--- src/rtl/audio_pkg.sv ---
// Shared audio types: sample width, signed sample type and I2S receiver FSM states.
package audio_pkg;

    localparam int unsigned SAMPLE_W = 16;

    typedef logic signed [SAMPLE_W-1:0] sample_t;

    typedef enum logic [1:0] {RX_SYNC, RX_LEFT, RX_RIGHT} i2s_rx_state_t;

endpackage

--- src/rtl/sync_edge_det.sv ---
// Multi-stage synchroniser for one edge-detected line plus WIDTH companion data lines.
// All lines share one delay so the rise pulse and the data it qualifies stay aligned.
module sync_edge_det #(
    parameter int unsigned WIDTH  = 2,
    parameter int unsigned STAGES = 2
) (
    input  logic             i_clk,
    input  logic             i_reset_n,
    input  logic             i_edge,
    input  logic [WIDTH-1:0] i_data,
    output logic [WIDTH-1:0] o_data,
    output logic             o_rise
);

    logic [WIDTH:0] r_stage [STAGES];
    logic [WIDTH:0] r_dly;
    logic           r_rise;

    always_ff @(posedge i_clk) begin
        if (!i_reset_n) begin
            for (int unsigned i = 0; i < STAGES; i++) begin
                r_stage[i] <= '0;
            end
            r_dly  <= '0;
            r_rise <= 1'b0;
        end else begin
            r_stage[0] <= {i_edge, i_data};
            for (int unsigned i = 1; i < STAGES; i++) begin
                r_stage[i] <= r_stage[i-1];
            end
            // Extra stage keeps the rise pulse aligned with the data sampled with it.
            r_dly  <= r_stage[STAGES-1];
            r_rise <= r_stage[STAGES-1][WIDTH] & ~r_dly[WIDTH];
        end
    end

    assign o_data = r_dly[WIDTH-1:0];
    assign o_rise = r_rise;

endmodule

--- src/rtl/i2s_stereo_rx.sv ---
// I2S stereo receiver: deserialises left/right words into left-justified DATA_W samples,
// strobes sample_valid once per frame and drops lock when bclk stops.
module i2s_stereo_rx
    import audio_pkg::*;
#(
    parameter int unsigned DATA_W      = 16,
    parameter int unsigned SYNC_STAGES = 2,
    parameter int unsigned TIMEOUT_CYC = 1024
) (
    input  logic              clk,
    input  logic              reset_n,
    input  logic              bclk,
    input  logic              lrck,
    input  logic              adcdat,
    output logic [DATA_W-1:0] leftSampleOut,
    output logic [DATA_W-1:0] rightSampleOut,
    output logic              sample_valid,
    output logic              locked,
    output logic              short_frame
);

    localparam int unsigned CNT_W = $clog2(DATA_W + 1);
    localparam int unsigned TO_W  = $clog2(TIMEOUT_CYC + 1);

    logic [1:0]        w_sync_data;
    logic              w_rise;
    logic              w_lrck_s;
    logic              w_dat_s;

    i2s_rx_state_t     r_state;
    i2s_rx_state_t     w_state_d;

    logic [DATA_W-1:0] r_sreg;
    logic [CNT_W-1:0]  r_bit_cnt;
    logic              r_lrck_q;
    logic [DATA_W-1:0] r_left_hold;
    logic              r_left_short;
    logic [TO_W-1:0]   r_timeout;
    logic [DATA_W-1:0] r_left_out;
    logic [DATA_W-1:0] r_right_out;
    logic              r_valid;
    logic              r_short;

    logic [DATA_W-1:0] w_sreg_d;
    logic [CNT_W-1:0]  w_bit_cnt_d;
    logic              w_lrck_q_d;
    logic [DATA_W-1:0] w_left_hold_d;
    logic              w_left_short_d;
    logic [TO_W-1:0]   w_timeout_d;
    logic [DATA_W-1:0] w_left_out_d;
    logic [DATA_W-1:0] w_right_out_d;
    logic              w_valid_d;
    logic              w_short_d;

    logic              w_take;
    logic [DATA_W-1:0] w_sreg_shift;
    logic [CNT_W-1:0]  w_cnt_inc;
    logic [DATA_W-1:0] w_commit;
    logic              w_word_short;
    logic              w_boundary;
    logic              w_timeout;

    sync_edge_det #(
        .WIDTH  (2),
        .STAGES (SYNC_STAGES)
    ) u_sync (
        .i_clk     (clk),
        .i_reset_n (reset_n),
        .i_edge    (bclk),
        .i_data    ({lrck, adcdat}),
        .o_data    (w_sync_data),
        .o_rise    (w_rise)
    );

    assign w_lrck_s = w_sync_data[1];
    assign w_dat_s  = w_sync_data[0];

    always_ff @(posedge clk) begin
        if (!reset_n) begin
            r_state <= RX_SYNC;
        end else begin
            r_state <= w_state_d;
        end
    end

    always_comb begin
        w_take       = r_bit_cnt < CNT_W'(DATA_W);
        w_sreg_shift = w_take ? {r_sreg[DATA_W-2:0], w_dat_s} : r_sreg;
        w_cnt_inc    = w_take ? r_bit_cnt + CNT_W'(1) : r_bit_cnt;
        // Short words are left-justified with zero fill.
        w_commit     = w_sreg_shift << (CNT_W'(DATA_W) - w_cnt_inc);
        w_word_short = w_cnt_inc < CNT_W'(DATA_W);
        w_boundary   = w_lrck_s != r_lrck_q;
        w_timeout    = r_timeout == TO_W'(TIMEOUT_CYC);

        w_state_d      = r_state;
        w_sreg_d       = r_sreg;
        w_bit_cnt_d    = r_bit_cnt;
        w_lrck_q_d     = r_lrck_q;
        w_left_hold_d  = r_left_hold;
        w_left_short_d = r_left_short;
        w_timeout_d    = r_timeout;
        w_left_out_d   = r_left_out;
        w_right_out_d  = r_right_out;
        w_valid_d      = 1'b0;
        w_short_d      = r_short;

        if (w_rise) begin
            w_timeout_d = '0;
            w_sreg_d    = w_sreg_shift;
            w_bit_cnt_d = w_cnt_inc;
            w_lrck_q_d  = w_lrck_s;
            if (w_boundary) begin
                w_bit_cnt_d = '0;
                unique case (r_state)
                    RX_SYNC: begin
                        if (!w_lrck_s) begin
                            w_state_d = RX_LEFT;
                        end
                    end
                    RX_LEFT: begin
                        if (w_lrck_s) begin
                            w_left_hold_d  = w_commit;
                            w_left_short_d = w_word_short;
                            w_state_d      = RX_RIGHT;
                        end
                    end
                    RX_RIGHT: begin
                        if (!w_lrck_s) begin
                            w_left_out_d  = r_left_hold;
                            w_right_out_d = w_commit;
                            w_short_d     = r_left_short | w_word_short;
                            w_valid_d     = 1'b1;
                            w_state_d     = RX_LEFT;
                        end
                    end
                    default: w_state_d = RX_SYNC;
                endcase
            end
        end else if (w_timeout) begin
            w_state_d   = RX_SYNC;
            w_bit_cnt_d = '0;
        end else begin
            w_timeout_d = r_timeout + TO_W'(1);
        end
    end

    always_ff @(posedge clk) begin
        if (!reset_n) begin
            r_sreg       <= '0;
            r_bit_cnt    <= '0;
            r_lrck_q     <= 1'b0;
            r_left_hold  <= '0;
            r_left_short <= 1'b0;
            r_timeout    <= '0;
            r_left_out   <= '0;
            r_right_out  <= '0;
            r_valid      <= 1'b0;
            r_short      <= 1'b0;
        end else begin
            r_sreg       <= w_sreg_d;
            r_bit_cnt    <= w_bit_cnt_d;
            r_lrck_q     <= w_lrck_q_d;
            r_left_hold  <= w_left_hold_d;
            r_left_short <= w_left_short_d;
            r_timeout    <= w_timeout_d;
            r_left_out   <= w_left_out_d;
            r_right_out  <= w_right_out_d;
            r_valid      <= w_valid_d;
            r_short      <= w_short_d;
        end
    end

    assign leftSampleOut  = r_left_out;
    assign rightSampleOut = r_right_out;
    assign sample_valid   = r_valid;
    assign short_frame    = r_short;
    assign locked         = r_state != RX_SYNC;

endmodule
--- config.mk ---
export PLATFORM = ihp-sg13g2
export DESIGN_NAME = i2s_stereo_rx
export DESIGN_NICKNAME = d
export VERILOG_FILES = /design/src/rtl/audio_pkg.sv /design/src/rtl/sync_edge_det.sv /design/src/rtl/i2s_stereo_rx.sv
export SDC_FILE = /design/constraint.sdc
export NUM_CORES = 1
export LEC_CHECK = 0
export ABC_AREA = 1
export BUFFER_PORTS_ARGS = -buffer_cell sg13g2_buf_2
export CELL_PAD_IN_SITES_DETAIL_PLACEMENT = 1
export CELL_PAD_IN_SITES_GLOBAL_PLACEMENT = 1
export CORE_ASPECT_RATIO = 1.5
export CORE_MARGIN = 20
export CORE_UTILIZATION = 47
export DETAILED_ROUTE_END_ITERATION = 16
export PLACE_DENSITY = 0.91
export SKIP_LAST_GASP = 1
export SYNTH_ARGS = -nofsm -noshare
export SYNTH_HDL_FRONTEND = slang
export SYNTH_SLANG_ARGS = --single-unit
--- constraint.sdc ---
create_clock -name clk -period 1.9 [get_ports clk]
set_input_delay 0.19 -clock clk [delete_from_list [all_inputs] [get_ports clk]]
set_output_delay 0.19 -clock clk [all_outputs]
set_load 0.01 [all_outputs]
--- ihp-sg13g2_excerpts/config.mk ---
# Some lines of ihp-sg13g2/config.mk
# The design's config.mk overrides what is set with ?=.
export DONT_USE_CELLS += \
sg13g2_lgcp_1 \
sg13g2_sighold \
sg13g2_slgcp_1 \
sg13g2_dfrbp_2
export MIN_ROUTING_LAYER    ?= Metal2
export MAX_ROUTING_LAYER    ?= Metal5
--- ihp-sg13g2_excerpts/tech.lef ---
# Some lines of ihp-sg13g2/lef/sg13g2_tech.lef
LAYER Metal2
  TYPE ROUTING ;
  DIRECTION VERTICAL ;
  PITCH 0.48 ;
  WIDTH 0.20 ;
END Metal2
LAYER Metal3
  TYPE ROUTING ;
  DIRECTION HORIZONTAL ;
  PITCH 0.42 ;
  WIDTH 0.20 ;
END Metal3
LAYER Metal4
  TYPE ROUTING ;
  DIRECTION VERTICAL ;
  PITCH 0.48 ;
  WIDTH 0.20 ;
END Metal4
LAYER Metal5
  TYPE ROUTING ;
  DIRECTION HORIZONTAL ;
  PITCH 0.42 ;
  WIDTH 0.20 ;
END Metal5
# Some lines of ihp-sg13g2/lef/sg13g2_stdcell.lef
SITE CoreSite
  CLASS CORE ;
  SIZE 0.48 BY 3.78 ;
END CoreSite
--- ihp-sg13g2_excerpts/setRC.tcl ---
# Some lines of ihp-sg13g2/setRC.tcl
# kohm/um and pF/um, for estimates until the routed wires are extracted.
set_layer_rc -layer Metal2 -resistance 2.53519E-03 -capacitance 1.69121E-04
set_layer_rc -layer Metal3 -resistance 1.54329E-03 -capacitance 1.82832E-04
set_layer_rc -layer Metal4 -resistance 6.31424E-04 -capacitance 1.66454E-04
set_layer_rc -layer Metal5 -resistance 6.84051E-04 -capacitance 8.57431E-05
set_wire_rc -signal -resistance 2.07259E-03 -capacitance 1.73072E-04
set_wire_rc -clock -resistance 2.48603E-03 -capacitance 1.44812E-04
--- ihp-sg13g2_excerpts/cells.lib ---
/* Parts of the Liberty data used for synthesis and timing (excerpt, values as in the source).
   Cells: for some kinds of gate, the type with the most total area after synthesis of run 1. It
   also covers part of the worst setup path after layout of run 1. Delay tables are given for some
   arcs of that path, cut to the rows and columns near its slews and loads. Where several tables fit
   an arc's edges, the slowest sets its delay; tables that set no delay on this path are left out.
   Other cells, attributes and tables are omitted. */
/* ihp-sg13g2/lib/sg13g2_stdcell_typ_1p20V_25C.lib */
library (sg13g2_stdcell_typ_1p20V_25C) {
  delay_model : table_lookup;
  capacitive_load_unit (1,pf);
  leakage_power_unit : "1pW";
  time_unit : "1ns";
  voltage_unit : "1V";
  nom_temperature : 25;
  nom_voltage : 1.2;
  operating_conditions (sg13g2_stdcell_typ_1p20V_25C) {
    process : 1;
    temperature : 25;
    voltage : 1.2;
  }
  lu_table_template (TIMING_DELAY_7x7ds1) {
    variable_1 : input_net_transition;
    variable_2 : total_output_net_capacitance;
  }
  cell (sg13g2_buf_1) {
    area : 7.2576;
    pin (X) {
      direction : "output";
      function : "A";
      timing () {
        related_pin : "A";
        timing_sense : positive_unate;
        timing_type : combinational;
        cell_rise (TIMING_DELAY_7x7ds1) {
          index_1 ("0.0966, 0.174");
          index_2 ("0.001, 0.0234, 0.039, 0.0648");
          values ( \
            "0.0829743, 0.149228, 0.192875, 0.26469", \
            "0.103788, 0.170779, 0.214343, 0.286279" \
          );
        }
      }
    }
    pin (A) {
      direction : "input";
      capacitance : 0.00226339;
    }
  }
  cell (sg13g2_dfrbpq_1) {
    area : 48.9888;
    cell_leakage_power : 510.516;
    pin (Q) {
      direction : "output";
      function : "IQ";
      timing () {
        related_pin : "CLK";
        timing_sense : non_unate;
        timing_type : rising_edge;
        cell_rise (TIMING_DELAY_7x7ds1) {
          index_1 ("0.0186, 0.0966");
          index_2 ("0.0234, 0.039");
          values ( \
            "0.221556, 0.264872", \
            "0.259702, 0.303134" \
          );
        }
      }
    }
    pin (CLK) {
      direction : "input";
      capacitance : 0.00276968;
    }
    pin (D) {
      direction : "input";
      capacitance : 0.00141962;
    }
    pin (RESET_B) {
      direction : "input";
      capacitance : 0.00508666;
    }
    ff (IQ,IQN) {
      clear : "RESET_B'";
      clocked_on : "CLK";
      next_state : "D";
    }
  }
  cell (sg13g2_inv_1) {
    area : 5.4432;
    cell_leakage_power : 63.0032;
    pin (Y) {
      direction : "output";
      function : "!(A)";
      timing () {
        related_pin : "A";
        timing_sense : negative_unate;
        timing_type : combinational;
        cell_fall (TIMING_DELAY_7x7ds1) {
          index_1 ("0.0186, 0.0966, 0.174");
          index_2 ("0.001, 0.0234");
          values ( \
            "0.0198838, 0.0721482", \
            "0.0396842, 0.11785", \
            "0.0504068, 0.151895" \
          );
        }
      }
    }
    pin (A) {
      direction : "input";
      capacitance : 0.00286745;
    }
  }
  cell (sg13g2_nand2_1) {
    area : 7.2576;
    cell_leakage_power : 81.2456;
    pin (Y) {
      direction : "output";
      function : "!(A*B)";
    }
    pin (A) {
      direction : "input";
      capacitance : 0.00288593;
    }
    pin (B) {
      direction : "input";
      capacitance : 0.00297812;
    }
  }
  cell (sg13g2_nand3_1) {
    area : 9.072;
    pin (Y) {
      direction : "output";
      function : "!(A*B*C)";
      timing () {
        related_pin : "B";
        timing_sense : negative_unate;
        timing_type : combinational;
        cell_rise (TIMING_DELAY_7x7ds1) {
          index_1 ("0.0966, 0.174, 0.3294");
          index_2 ("0.001, 0.0234");
          values ( \
            "0.057047, 0.136423", \
            "0.0721303, 0.171405", \
            "0.0919035, 0.226326" \
          );
        }
      }
    }
    pin (A) {
      direction : "input";
      capacitance : 0.00287977;
    }
    pin (B) {
      direction : "input";
      capacitance : 0.00300949;
    }
    pin (C) {
      direction : "input";
      capacitance : 0.00297917;
    }
  }
  cell (sg13g2_nor2b_1) {
    area : 9.072;
    pin (Y) {
      direction : "output";
      function : "!(A+!B_N)";
      timing () {
        related_pin : "A";
        timing_sense : negative_unate;
        timing_type : combinational;
        cell_rise (TIMING_DELAY_7x7ds1) {
          index_1 ("0.0186, 0.0966");
          index_2 ("0.001, 0.0234");
          values ( \
            "0.035322, 0.168088", \
            "0.0582541, 0.20336" \
          );
        }
      }
    }
    pin (A) {
      direction : "input";
      capacitance : 0.00292348;
    }
    pin (B_N) {
      direction : "input";
      capacitance : 0.00226593;
    }
  }
  cell (sg13g2_o21ai_1) {
    area : 9.072;
    cell_leakage_power : 126.64;
    pin (Y) {
      direction : "output";
      function : "!((A1+A2)*B1)";
    }
    pin (A1) {
      direction : "input";
      capacitance : 0.00337155;
    }
    pin (A2) {
      direction : "input";
      capacitance : 0.0033406;
    }
    pin (B1) {
      direction : "input";
      capacitance : 0.00320963;
    }
  }
  cell (sg13g2_xor2_1) {
    area : 14.5152;
    pin (X) {
      direction : "output";
      function : "(A^B)";
      timing () {
        related_pin : "A";
        timing_sense : positive_unate;
        timing_type : combinational;
        when : "!B";
        cell_rise (TIMING_DELAY_7x7ds1) {
          index_1 ("0.0966, 0.174");
          index_2 ("0.001, 0.0234");
          values ( \
            "0.108702, 0.241829", \
            "0.133612, 0.266107" \
          );
        }
      }
    }
    pin (A) {
      direction : "input";
      capacitance : 0.00574527;
    }
    pin (B) {
      direction : "input";
      capacitance : 0.00513561;
    }
  }
}
# Use of the excerpt's cells after synthesis of run 1
# cell count area_um2
set synth_cell_usage {}
lappend synth_cell_usage {dfrbpq_1 96 4702.9}
lappend synth_cell_usage {nand2_1 169 1226.5}
lappend synth_cell_usage {o21ai_1 67 607.8}
lappend synth_cell_usage {inv_1 81 440.9}
lappend synth_cell_usage {nand3_1 36 326.6}
lappend synth_cell_usage {buf_1 23 166.9}
lappend synth_cell_usage {nor2b_1 11 99.8}
lappend synth_cell_usage {xor2_1 1 14.5}
lappend synth_cell_usage {{other types (20)} 173 1609.4}
lappend synth_cell_usage {{all cells} 657 9195.4}

# Cell delays on the worst setup path of the routed design of run 1
# With extracted wires. A load is pins plus wire; the timer also models wire resistance, so a delay can differ from the table's value at that load.
dict set report layout_launch {
  path_kind {register -> register}
  launch_clock_arrival_ns 0.2915
}
# cell pins edge_in_out wire_delay_in_ns input_transition_ns output_load_pF cell_delay_ns
set layout_path_arcs {}
lappend layout_path_arcs {dfrbpq_1 {CLK -> Q} {rise -> rise} 0.0000 0.0281 0.0360 0.2605}
lappend layout_path_arcs {buf_1 {A -> X} {rise -> rise} 0.0010 0.1510 0.0232 0.1635}
lappend layout_path_arcs {xor2_1 {A -> X} {rise -> rise} 0.0002 0.1016 0.0101 0.1641}
lappend layout_path_arcs {buf_1 {A -> X} {rise -> rise} 0.0001 0.1106 0.0236 0.1538}
lappend layout_path_arcs {buf_1 {A -> X} {rise -> rise} 0.0001 0.1029 0.0303 0.1699}
lappend layout_path_arcs {nand2_1 {B -> Y} {rise -> fall} 0.0008 0.1296 0.0047 0.0844}
lappend layout_path_arcs {nand2_1 {A -> Y} {fall -> rise} 0.0000 0.0616 0.0071 0.0551}
lappend layout_path_arcs {inv_1 {A -> Y} {rise -> fall} 0.0000 0.0482 0.0059 0.0410}
lappend layout_path_arcs {nand2_2 {B -> Y} {fall -> rise} 0.0000 0.0291 0.0088 0.0395}
lappend layout_path_arcs {nand3_1 {C -> Y} {rise -> fall} 0.0001 0.0340 0.0142 0.1422}
lappend layout_path_arcs {nand3_1 {B -> Y} {fall -> rise} 0.0003 0.1514 0.0047 0.0832}
lappend layout_path_arcs {nand2_1 {B -> Y} {rise -> fall} 0.0000 0.0604 0.0146 0.1084}
lappend layout_path_arcs {nor2b_1 {A -> Y} {fall -> rise} 0.0004 0.0965 0.0069 0.0965}
lappend layout_path_arcs {nor2b_1 {A -> Y} {rise -> fall} 0.0001 0.0848 0.0027 0.0454}
dict set report layout_path_end {
  arrival_ns 1.9023
  required_time_ns 2.0794
  path_slack_ns 0.1771
}

==> out/metrics.yaml, run 1 <==
status: "finished with violations"
failed_checks: "max-fanout violations"
worst_pin_slew_ns: 0.450
rows: 44
synth_seq_area_share_pct: 51.1
path_delay_family: "simple AND/OR/NAND/NOR gates"
vias: 4569
slowest_delay_ns: 0.26
die-width_um: 154
holdPathEnd: "u_sync.r_stage[0][0]"
ff2ff_setup_slack_ns: 0.18
required_ns: 2.08
drive_above_1_share_pct: 9.42
synth_area_sq_um: 9200
rr_endpoint: "r_left_hold[15]"
ant_nets: 0
rsz0062_at_grt: "false"
dpl.cell_count: 810
synth_cells: 657
wl_mm: 18.7
ys_warn_count: 1
vias_per_cell: 5.52
place.gp.congestion: 0.480
synth-seq-cells: 96
critPathLaunchType: "register"
syn_to_final_growth_pct: 20.4
synth_mux_area_share_pct: 0
synthSimpleGateAreaFrac_pct: 28.3
track_usage_pct: 8.06
cpMaxStageDelayCell: "dfrbpq_1"
worstHoldStart: "adcdat"
numPortBuffers: 39
maxCapViolations: 0
drcViolationCount: 0
yosysUniqueCellTypes: 28
end_kind: "register"
synth_compound_area_share_pct: 11.5
critical_path_class: "register to register"
hold_viol_final: 0
hpwlAfterDp_mm: 14.7
cts-root-buf: "buf_8"
finalNonFillerCells: 828
die_area_sq_um: 32600
path_cells: "buf_1, xor2_1, buf_1, buf_1, nand2_1, nand2_1, inv_1, nand2_2, nand3_1, nand3_1, nand2_1, nor2b_1, nor2b_1"
rr_startpoint: "r_bit_cnt[4]"
syn_avg_cell_area_sq_um: 14.0
synth.area.top_cells: "dfrbpq_1 (51%), nand2_1 (13%), o21ai_1 (6.6%), inv_1 (4.8%), a21oi_1 (4.7%)"
hp-class: "input pin to register"
crit_fanout: 7
synth_comb_area_leader: "simple AND/OR/NAND/NOR gates"
leakage_nw: 446
grt_max_degree: 17
clockBufferDepth: 2
setup_viol: 0
grt_first_pass_wirelength_mm: 30.0
total_power_w: 0.00473
cts_inserted_buffers: 17
wire_per_inst_um: 22.6
ir_worst_vdd_uv: 5670
cts.sink_count: 96
insertion_delay_ns: 0.30
antenna_found_initial: 0
hold_depth: 3
slew_headroom_pct: 82.1
start_util_pct: 48.6
powerDensity_nw_per_um2: 427
fp.coreArea_sq_um: 18900
clock.fmax_mhz: 580
io_pins: 40
synth-xor-area-share_pct: 0.631
drtIter0Drc: 208
cts_hold_buf: 0
yosysTopAreaCellShare_pct: 51.1
htreeDepth: 4
hold_slack_ns: 0.0426
layout.nets: 835
drv_slew: 0
synth_top_area_cell: "dfrbpq_1"
cts_tree: "done"
grt-ovfl-total: 0
antennaDiodeCount: 0
worst_ep_arrival_time_ns: 1.90
dieHeight_um: 211
taps: 0
critPathBufInv: 4
path_clk_slew_ns: 0.03
worstRegToRegCells: 13
fin_worst_skew_ns: 0.00797
fin_tns_setup_ns: 0
drv_fanout: 1
period_share_pct: 90.7
grt_pass1_vias: 4619
worst-path-stages: 13
dr.pass1.iters: 4
fin_crit_ns: 1.72
==> routing by layer <==
layer | track usage [%] | part of all wire (%) | routed length, um
Metal3 | 9.63 | 34 | 6330
Metal5 | 0 | 0.29 | 55
Metal4 | 0.0557 | 3.9 | 730
Metal2 | 24.3 | 62 | 11600
==> cell usage in the layout (no fill, tap or decap), types with 2 or more instances in the layout <==
cell type,Yosys,layout
buf_1,23,51
nor2_2,4,4
nand3_1,36,36
buf_2,5,41
inv_1,81,81
nand2b_1,5,5
nand4_1,5,5
nand2_1,169,169
dfrbpq_1,96,96
tiehi,1,96
nor2b_2,3,3
buf_16,0,16
nand2_2,9,9
a21oi_1,48,48
nor4_1,2,2
nor3_1,27,27
nor2b_1,11,11
o21ai_1,67,67
nor2_1,49,49
xnor2_1,3,3
==> Yosys cell counts, drive strengths merged <==
| cell | number |
|---|---|
| a21oi | 49 |
| dfrbpq | 96 |
| nor2b | 14 |
| and3 | 1 |
| xnor2 | 3 |
| nand3b | 1 |
| o21ai | 67 |
| nand2b | 6 |
| nor4 | 2 |
| nor3 | 27 |
| tiehi | 1 |
| nor2 | 53 |
| inv | 82 |
| and2 | 1 |
| nand2 | 178 |
| nand4 | 5 |
| xor2 | 1 |
| buf | 34 |
| nand3 | 36 |
==> layout make-up <==
| type | instances | area, sq um |
|---|---|---|
| inverter | 82 | 448 |
| tie | 96 | 697 |
| multi-input combinational | 444 | 3720 |
| fill | 1359 | 7850 |
| sequential | 96 | 4700 |
| clock buffer | 17 | 749 |
| timing repair buffer | 93 | 757 |
==> flip-flops by register name, summed over array words and instances (netlist names) <==
| register | cells |
|---|---|
| leftSampleOut | 16 |
| r_left_hold | 16 |
| r_sreg | 16 |
| rightSampleOut | 16 |
| r_timeout | 11 |
| u_sync.r_stage | 6 |
| r_bit_cnt | 5 |
| u_sync.r_dly | 3 |
| r_state | 2 |
| r_left_short | 1 |
| r_lrck_q | 1 |
| sample_valid | 1 |
| short_frame | 1 |
| u_sync.o_rise | 1 |
==> how the worst max path moves through the flow <==
stage                 startpoint                  to  slack, ns
floorplan           r_bit_cnt[4]      r_left_hold[9]       0.60
global placement    r_bit_cnt[4]   rightSampleOut[3]       0.28
detailed placement  r_bit_cnt[4]     r_left_hold[15]       0.17
CTS                 r_bit_cnt[4]      r_left_hold[3]       0.14
global route        r_bit_cnt[4]  rightSampleOut[15]       0.02
finish              r_bit_cnt[4]     r_left_hold[15]       0.18
==> worst min-delay path, delay by kind of cell <==
family	cells	cell delay, ns
buf+inv	2	0.08
simple gates	1	0.03
==> metrics by stage <==
step | area (sq um) | utilization, % | worst slack [ns]
after floorplan | 9880 | - | 0.603
after global placement | 10300 | 54.5 | 0.275
after detailed placement | 10300 | 54.5 | 0.169
after CTS | 11100 | 58.4 | 0.141
after global routing | 11100 | 58.5 | 0.0234
final | 11100 | 58.5 | 0.177
==> power by group <==
group	internal (W)	switching, W	total [W]
Clock	0.00126	0.000592	0.00185
Sequential	0.00275	0.00000488	0.00276
Combinational	0.0000294	0.0000935	0.000123
Total	0.00404	0.000690	0.00473
==> what timing repair did <==
item	CTS	global route
gates resized for setup	0	0
hold endpoints to repair	0	0
setup buffers	0	1
endpoints found under the setup margin	0	2
==> cell families after synthesis <==
kind of cell / Yosys count
other: 1
and+or+nand+nor: 324
DFF: 96
buffers and inverters: 116
xor gates and xnor gates: 4
AOI/OAI and AO/OA: 116
No activity file was read; power rests on OpenSTA's default activity.
==> run 2: changes to the inputs <==
==> constraint.sdc (replaced) <==
create_clock -name clk -period 1.9 [get_ports clk]
set_input_delay 0.285 -clock clk [delete_from_list [all_inputs] [get_ports clk]]
set_output_delay 0.285 -clock clk [all_outputs]
set_load 0.01 [all_outputs]
==> run 2 against run 1 <==
  * The flow still finishes with violations (max-fanout violations)
  * Critical path type unchanged
  * Sequential share of layout area is 0.070 points higher
  * Total power increased by 0.57%
  * Clock-buffer cell count did not move
  * Wire length increased by 2.8%
  * Critical endpoint unchanged
==> out/metrics.yaml, run 2 (same netlist as run 1, synthesis figures left out) <==
grt_first_pass_wirelength_mm: 30.4  # +1.3%
period_share_pct: 91.9  # +1.2 points
n_fill_cell: 1342  # -1.3%
critPathBufInv: 5  # +1
vias: 4630  # +1.3%
grt_max_degree: 17  # unchanged
cts.sink_count: 96  # unchanged
path_delay_family: "simple AND/OR/NAND/NOR gates"
die-width_um: 154  # unchanged
vias_per_cell: 5.61  # +1.7%
critPathLaunchType: "register"
antennaDiodeCount: 0  # unchanged
crit_fanout: 8  # +1
slew_headroom_pct: 82.0  # about the same
slowest_delay_ns: 0.24  # -0.02 ns
die_area_sq_um: 32600  # unchanged
rsz0062_at_grt: "false"
grtUsagemetal3_pct: 10.1  # +0.43 points
wl_metal4_um: 826  # +13%
fin_tns_setup_ns: 0  # unchanged
end_kind: "register"
maxCapViolations: 0  # unchanged
track_usage_pct: 8.17  # +0.11 points
wl_mm: 19.3  # +2.8%
worst_ep_arrival_time_ns: 1.90  # about the same
rows: 44  # unchanged
use_metal2_pct: 24.3  # -0.042 points
status: "finished with violations"
wl_metal2_mm: 11.8  # +1.8%
clock.fmax_mhz: 573  # -1.3%
failed_checks: "max-fanout violations"
path_clk_slew_ns: 0.03  # about the same
fin_crit_ns: 1.75  # +0.0231 ns
numPortBuffers: 39  # unchanged
drcViolationCount: 0  # unchanged
layout.nets: 832  # -0.36%
cts_inserted_buffers: 17  # unchanged
fp.coreArea_sq_um: 18900  # unchanged
cts-root-buf: "buf_8"
mostFrequentLayoutCells: "nand2_1 (169), dfrbpq_1 (96), tiehi (96)"
drv_fanout: 1  # unchanged
syn_to_final_growth_pct: 20.2
grt-ovfl-total: 0  # unchanged
dieHeight_um: 211  # unchanged
leakage_nw: 455  # +1.9%
drive_above_1_share_pct: 9.70  # +0.28 points
setup_viol: 0  # unchanged
taps: 0  # unchanged
cts_tree: "done"
hold_viol_final: 0  # unchanged
drv_slew: 0  # unchanged
insertion_delay_ns: 0.30  # about the same
grt_use_metal4_pct: 0.0557  # unchanged
layout_commonest_cell: "nand2_1"
grt_pass1_vias: 4665  # +1.0%
hold_slack_ns: 0.128  # +0.0850 ns
htreeDepth: 4  # unchanged
clockBufferDepth: 2  # unchanged
ant_nets: 0  # unchanged
worst_pin_slew_ns: 0.450  # +0.000367 ns
path_cells: "inv_2, nand3_1, buf_4, buf_1, nor3_1, nor2_1, inv_1, nand2_1, nand2_2, buf_2, nand3_1, nand2_1, nor2b_1, nor2b_1"
critical_path_class: "register to register"
place.gp.congestion: 0.480  # +0.10%
cts_hold_buf: 0  # unchanged
wl_metal3_mm: 6.58  # +3.9%
cpMaxStageDelayCell: "dfrbpq_1"
dr.pass1.iters: 5  # +1
ir_worst_vdd_uv: 7260  # +28%
fin_worst_skew_ns: 0.00860  # +0.000621 ns
hpwlAfterDp_mm: 14.3  # -3.0%
powerDensity_nw_per_um2: 430  # +0.73%
required_ns: 2.06  # -0.02 ns
busiest_layer: "Metal2"
drtIter0Drc: 249  # +20%
antenna_found_initial: 0  # unchanged
hp-class: "input pin to register"
io_pins: 40  # unchanged
wire_per_inst_um: 23.4  # +3.2%
start_util_pct: 48.6  # unchanged
run 2: changes by cell type in the layout (fill, tap and decap cells not counted), sizes merged:
cell	change
buf	-3
run 2: report_power, final:
part,switching [W],internal (W)
Combinational,0.0000961,0.0000294
Clock,0.000615,0.00126
Sequential,0.00000496,0.00275
run 2: final timing paths:
path                                 startpoint                   end  slack (ns)  cells after the start
worst max-delay path               r_bit_cnt[4]       r_left_hold[15]        0.15                     14
worst min-delay path                       lrck  u_sync.r_stage[0][1]        0.13                      3
worst max register to register     r_bit_cnt[4]       r_left_hold[15]        0.15                     14
worst min register to register  u_sync.r_dly[2]         u_sync.o_rise        0.24                      1
run 2: per-layer routing:
layer | up-vias | share of wire, %
Metal5 | - | 0.19
Metal4 | 4 | 4.3
Metal3 | 127 | 34
Metal2 | 2088 | 61
Metal1 | 2411 | -
run 2: worst register-to-register path, delay by kind of cell, from the launching register on:
kind	cells	stage delay, ns
buffers and inverters	5	0.51
DFF	1	0.24
and+or+nand+nor	9	0.86
run 2: area by class of cell:
type	count	area (sq um)	share of cell area, %
Clock buffer	17	749	6.78
Inverter	82	448	4.05
Multi-Input combinational cell	444	3720	33.6
Sequential cell	96	4700	42.5
Tie cell	96	697	6.30
Timing Repair Buffer	90	738	6.68
run 2: repair_timing:
item / CTS / global route
resized for setup: 0 / 2
setup buffers: 0 / 2
setup endpoints to repair: 0 / 18
run 2: metrics by stage:
| stage | cell area [sq um] | worst slack, ns | cells | util (%) | power, W |
|---|---|---|---|---|---|
| 3_5_place_dp | 10300 | 0.109 | 806 | 54.3 | 0.00290 |
| 2_1_floorplan | 9880 | 0.603 | 752 | - | 0.00287 |
| 5_1_grt | 11100 | 0.0105 | 825 | 58.4 | 0.00487 |
| 4_1_cts | 11000 | 0.0502 | 823 | 58.3 | 0.00478 |
| 3_3_place_gp | 10300 | 0.267 | 806 | 54.3 | 0.00289 |
| 6_report | 11100 | 0.154 | 825 | 58.4 | 0.00476 |
==> run 3: changes to the inputs <==
CORE_UTILIZATION = 30   (was 47)
PLACE_DENSITY = 0.65   (was 0.91)
==> run 3 against run 2 <==
  * The flow still finishes with violations (max-fanout violations)
  * Clock skew decreased by 0.0043 ns
  * Fmax up 3.6%
  * Via count shrank 5.5%
  * Design area grew 0.48%
  * Combinational power is 4% lower
  * Sequential cell count is the same
  * Largest cell class unchanged
  * Highest routed layer is now Metal4
==> out/metrics.yaml, run 3 (same netlist as run 1, synthesis figures left out) <==
status: "finished with violations"
failed_checks: "max-fanout violations"
cts-root-buf: "buf_8"
vias_per_cell: 5.26  # -6.3%
vias: 4376  # -5.5%
wire_per_inst_um: 21.9  # -6.3%
die-width_um: 183  # +19%
power_frac_comb_pct: 2.5  # about the same
clockBufferDepth: 2  # unchanged
grtUsagemetal3_pct: 7.07  # -3.0 points
wl_mm: 18.2  # -5.5%
ant_nets: 0  # unchanged
cts_inserted_buffers: 17  # unchanged
p_int_w: 0.00404  # about the same
worst_pin_slew_ns: 0.323  # -0.127 ns
die_area_sq_um: 46500  # +43%
cts_tree: "done"
path_clk_slew_ns: 0.03  # about the same
slew_headroom_pct: 87.1  # +5.1 points
seqPwrFrac_pct: 58.1  # +0.2 points
start_util_pct: 30.5  # -18 points
mostFrequentLayoutCells: "nand2_1 (169), dfrbpq_1 (96), tiehi (96)"
dieHeight_um: 254  # +20%
crit_fanout: 7  # -1
n_fill_cell: 2271  # +69%
drcViolationCount: 0  # unchanged
use_metal2_pct: 15.6  # -8.6 points
p_sw_share_pct: 14.8  # -0.30 points
grt_max_degree: 17  # unchanged
rsz0062_at_grt: "false"
setup_viol: 0  # unchanged
power.switching_w: 0.000700  # -2.3%
ctsResizeCount: 0  # unchanged
htreeDepth: 4  # unchanged
hold_viol_final: 0  # unchanged
required_ns: 2.08  # +0.02 ns
io_pins: 40  # unchanged
syn_to_final_growth_pct: 20.8
total_power_w: 0.00474  # -0.33%
busiest_layer: "Metal2"
cts_setup_buffers: 0  # unchanged
critical_path_class: "register to register"
rows: 56  # +27%
track_usage_pct: 5.45  # -2.7 points
powerDensity_nw_per_um2: 427  # -0.80%
place.gp.congestion: 0.475  # -1.1%
fin_crit_ns: 1.69  # -0.0601 ns
grt_pass1_vias: 4580  # -1.8%
cts_hold_buf: 0  # unchanged
leakage_nw: 1150  # +150%
drive_above_1_share_pct: 9.87  # +0.17 points
multi_input_area_sq_um: 3720  # unchanged
period_share_pct: 88.7  # -3.2 points
layout_commonest_cell: "nand2_1"
numPortBuffers: 39  # unchanged
grt_first_pass_wirelength_mm: 29.0  # -4.6%
antenna_found_initial: 0  # unchanged
insertion_delay_ns: 0.30  # about the same
end_kind: "register"
cts.sink_count: 96  # unchanged
clock.fmax_mhz: 593  # +3.6%
drv_slew: 0  # unchanged
ir_worst_vdd_uv: 17000  # +130%
dr.pass1.iters: 4  # -1
p_clk_share_pct: 39.4  # about the same
fp.coreArea_sq_um: 30200  # +59%
worst_ep_arrival_time_ns: 1.86  # -0.04 ns
grt_use_metal4_pct: 0.125  # +0.069 points
maxCapViolations: 0  # unchanged
taps: 0  # unchanged
critPathLaunchType: "register"
hpwlAfterDp_mm: 14.7  # +2.9%
hp-class: "input pin to register"
drtIter0Drc: 210  # -16%
layout.nets: 838  # +0.72%
fin_tns_setup_ns: 0  # unchanged
drv_fanout: 1  # unchanged
ff_latch_area_sq_um: 4700  # unchanged
fin_worst_skew_ns: 0.00432  # -0.00427 ns
grt-ovfl-total: 0  # unchanged
==> run 3: changes by cell type in the layout (fill, tap and decap cells not counted), sizes merged <==
| cell | previous run | this run |
|---|---|---|
| buf | 107 | 113 |
| antennanp | 0 | 1 |
==> run 3: through the flow <==
step / utilization (%) / cells / setup WS [ns] / cell area [sq um] / hold WS (ns)
after global routing: 36.8 / 831 / 0.00355 / 11100 / 0.118
final: 36.8 / 832 / 0.214 / 11100 / 0.137
after CTS: 36.8 / 831 / 0.184 / 11100 / 0.130
after global placement: 34.3 / 814 / 0.201 / 10400 / 0.223
after floorplan: - / 752 / 0.603 / 9880 / 0.219
after detailed placement: 34.3 / 814 / 0.181 / 10400 / 0.225
==> run 3: final cells by class <==
type	instances	area share, %
Antenna cell	1	0.0490
Clock buffer	17	6.75
Tie cell	96	6.27
Timing Repair Buffer	96	7.07
Inverter	82	4.03
Multi-Input combinational cell	444	33.5
Sequential cell	96	42.3
==> run 3: metal layers <==
metal / wire, um / share of wire [%]
Metal4: 652 / 3.6
Metal2: 10900 / 60
Metal3: 6640 / 36
Metal5: 0 / 0
==> run 3: worst max-delay path: stages, from the launching register on <==
cell,delay [ns]
dfrbpq_1,0.24
inv_2,0.07
buf_1,0.15
buf_1,0.18
nand2_1,0.06
nand2_1,0.13
inv_1,0.11
nand4_1,0.17
nand2_1,0.10
nand2_1,0.06
nand2_1,0.07
nand2_1,0.06
nand2_1,0.09
nor2_2,0.05
nor2b_2,0.05
==> run 3: power groups by stage <==
stage	Combinational, W	Sequential, W	Clock, W
3_5_place_dp	0.000119	0.00278	0
3_3_place_gp	0.000119	0.00278	0
4_1_cts	0.000119	0.00276	0.00192
5_1_grt	0.000140	0.00276	0.00198
2_1_floorplan	0.0000903	0.00278	0
6_report	0.000120	0.00276	0.00187
==> run 3: worst paths after layout <==
check	startpoint	end	slack, ns	depth (start not counted)
max	r_bit_cnt[4]	r_left_hold[14]	0.21	14
min	adcdat	u_sync.r_stage[0][0]	0.14	3
max reg2reg	r_bit_cnt[4]	r_left_hold[14]	0.21	14
min reg2reg	u_sync.r_dly[2]	u_sync.o_rise	0.23	1
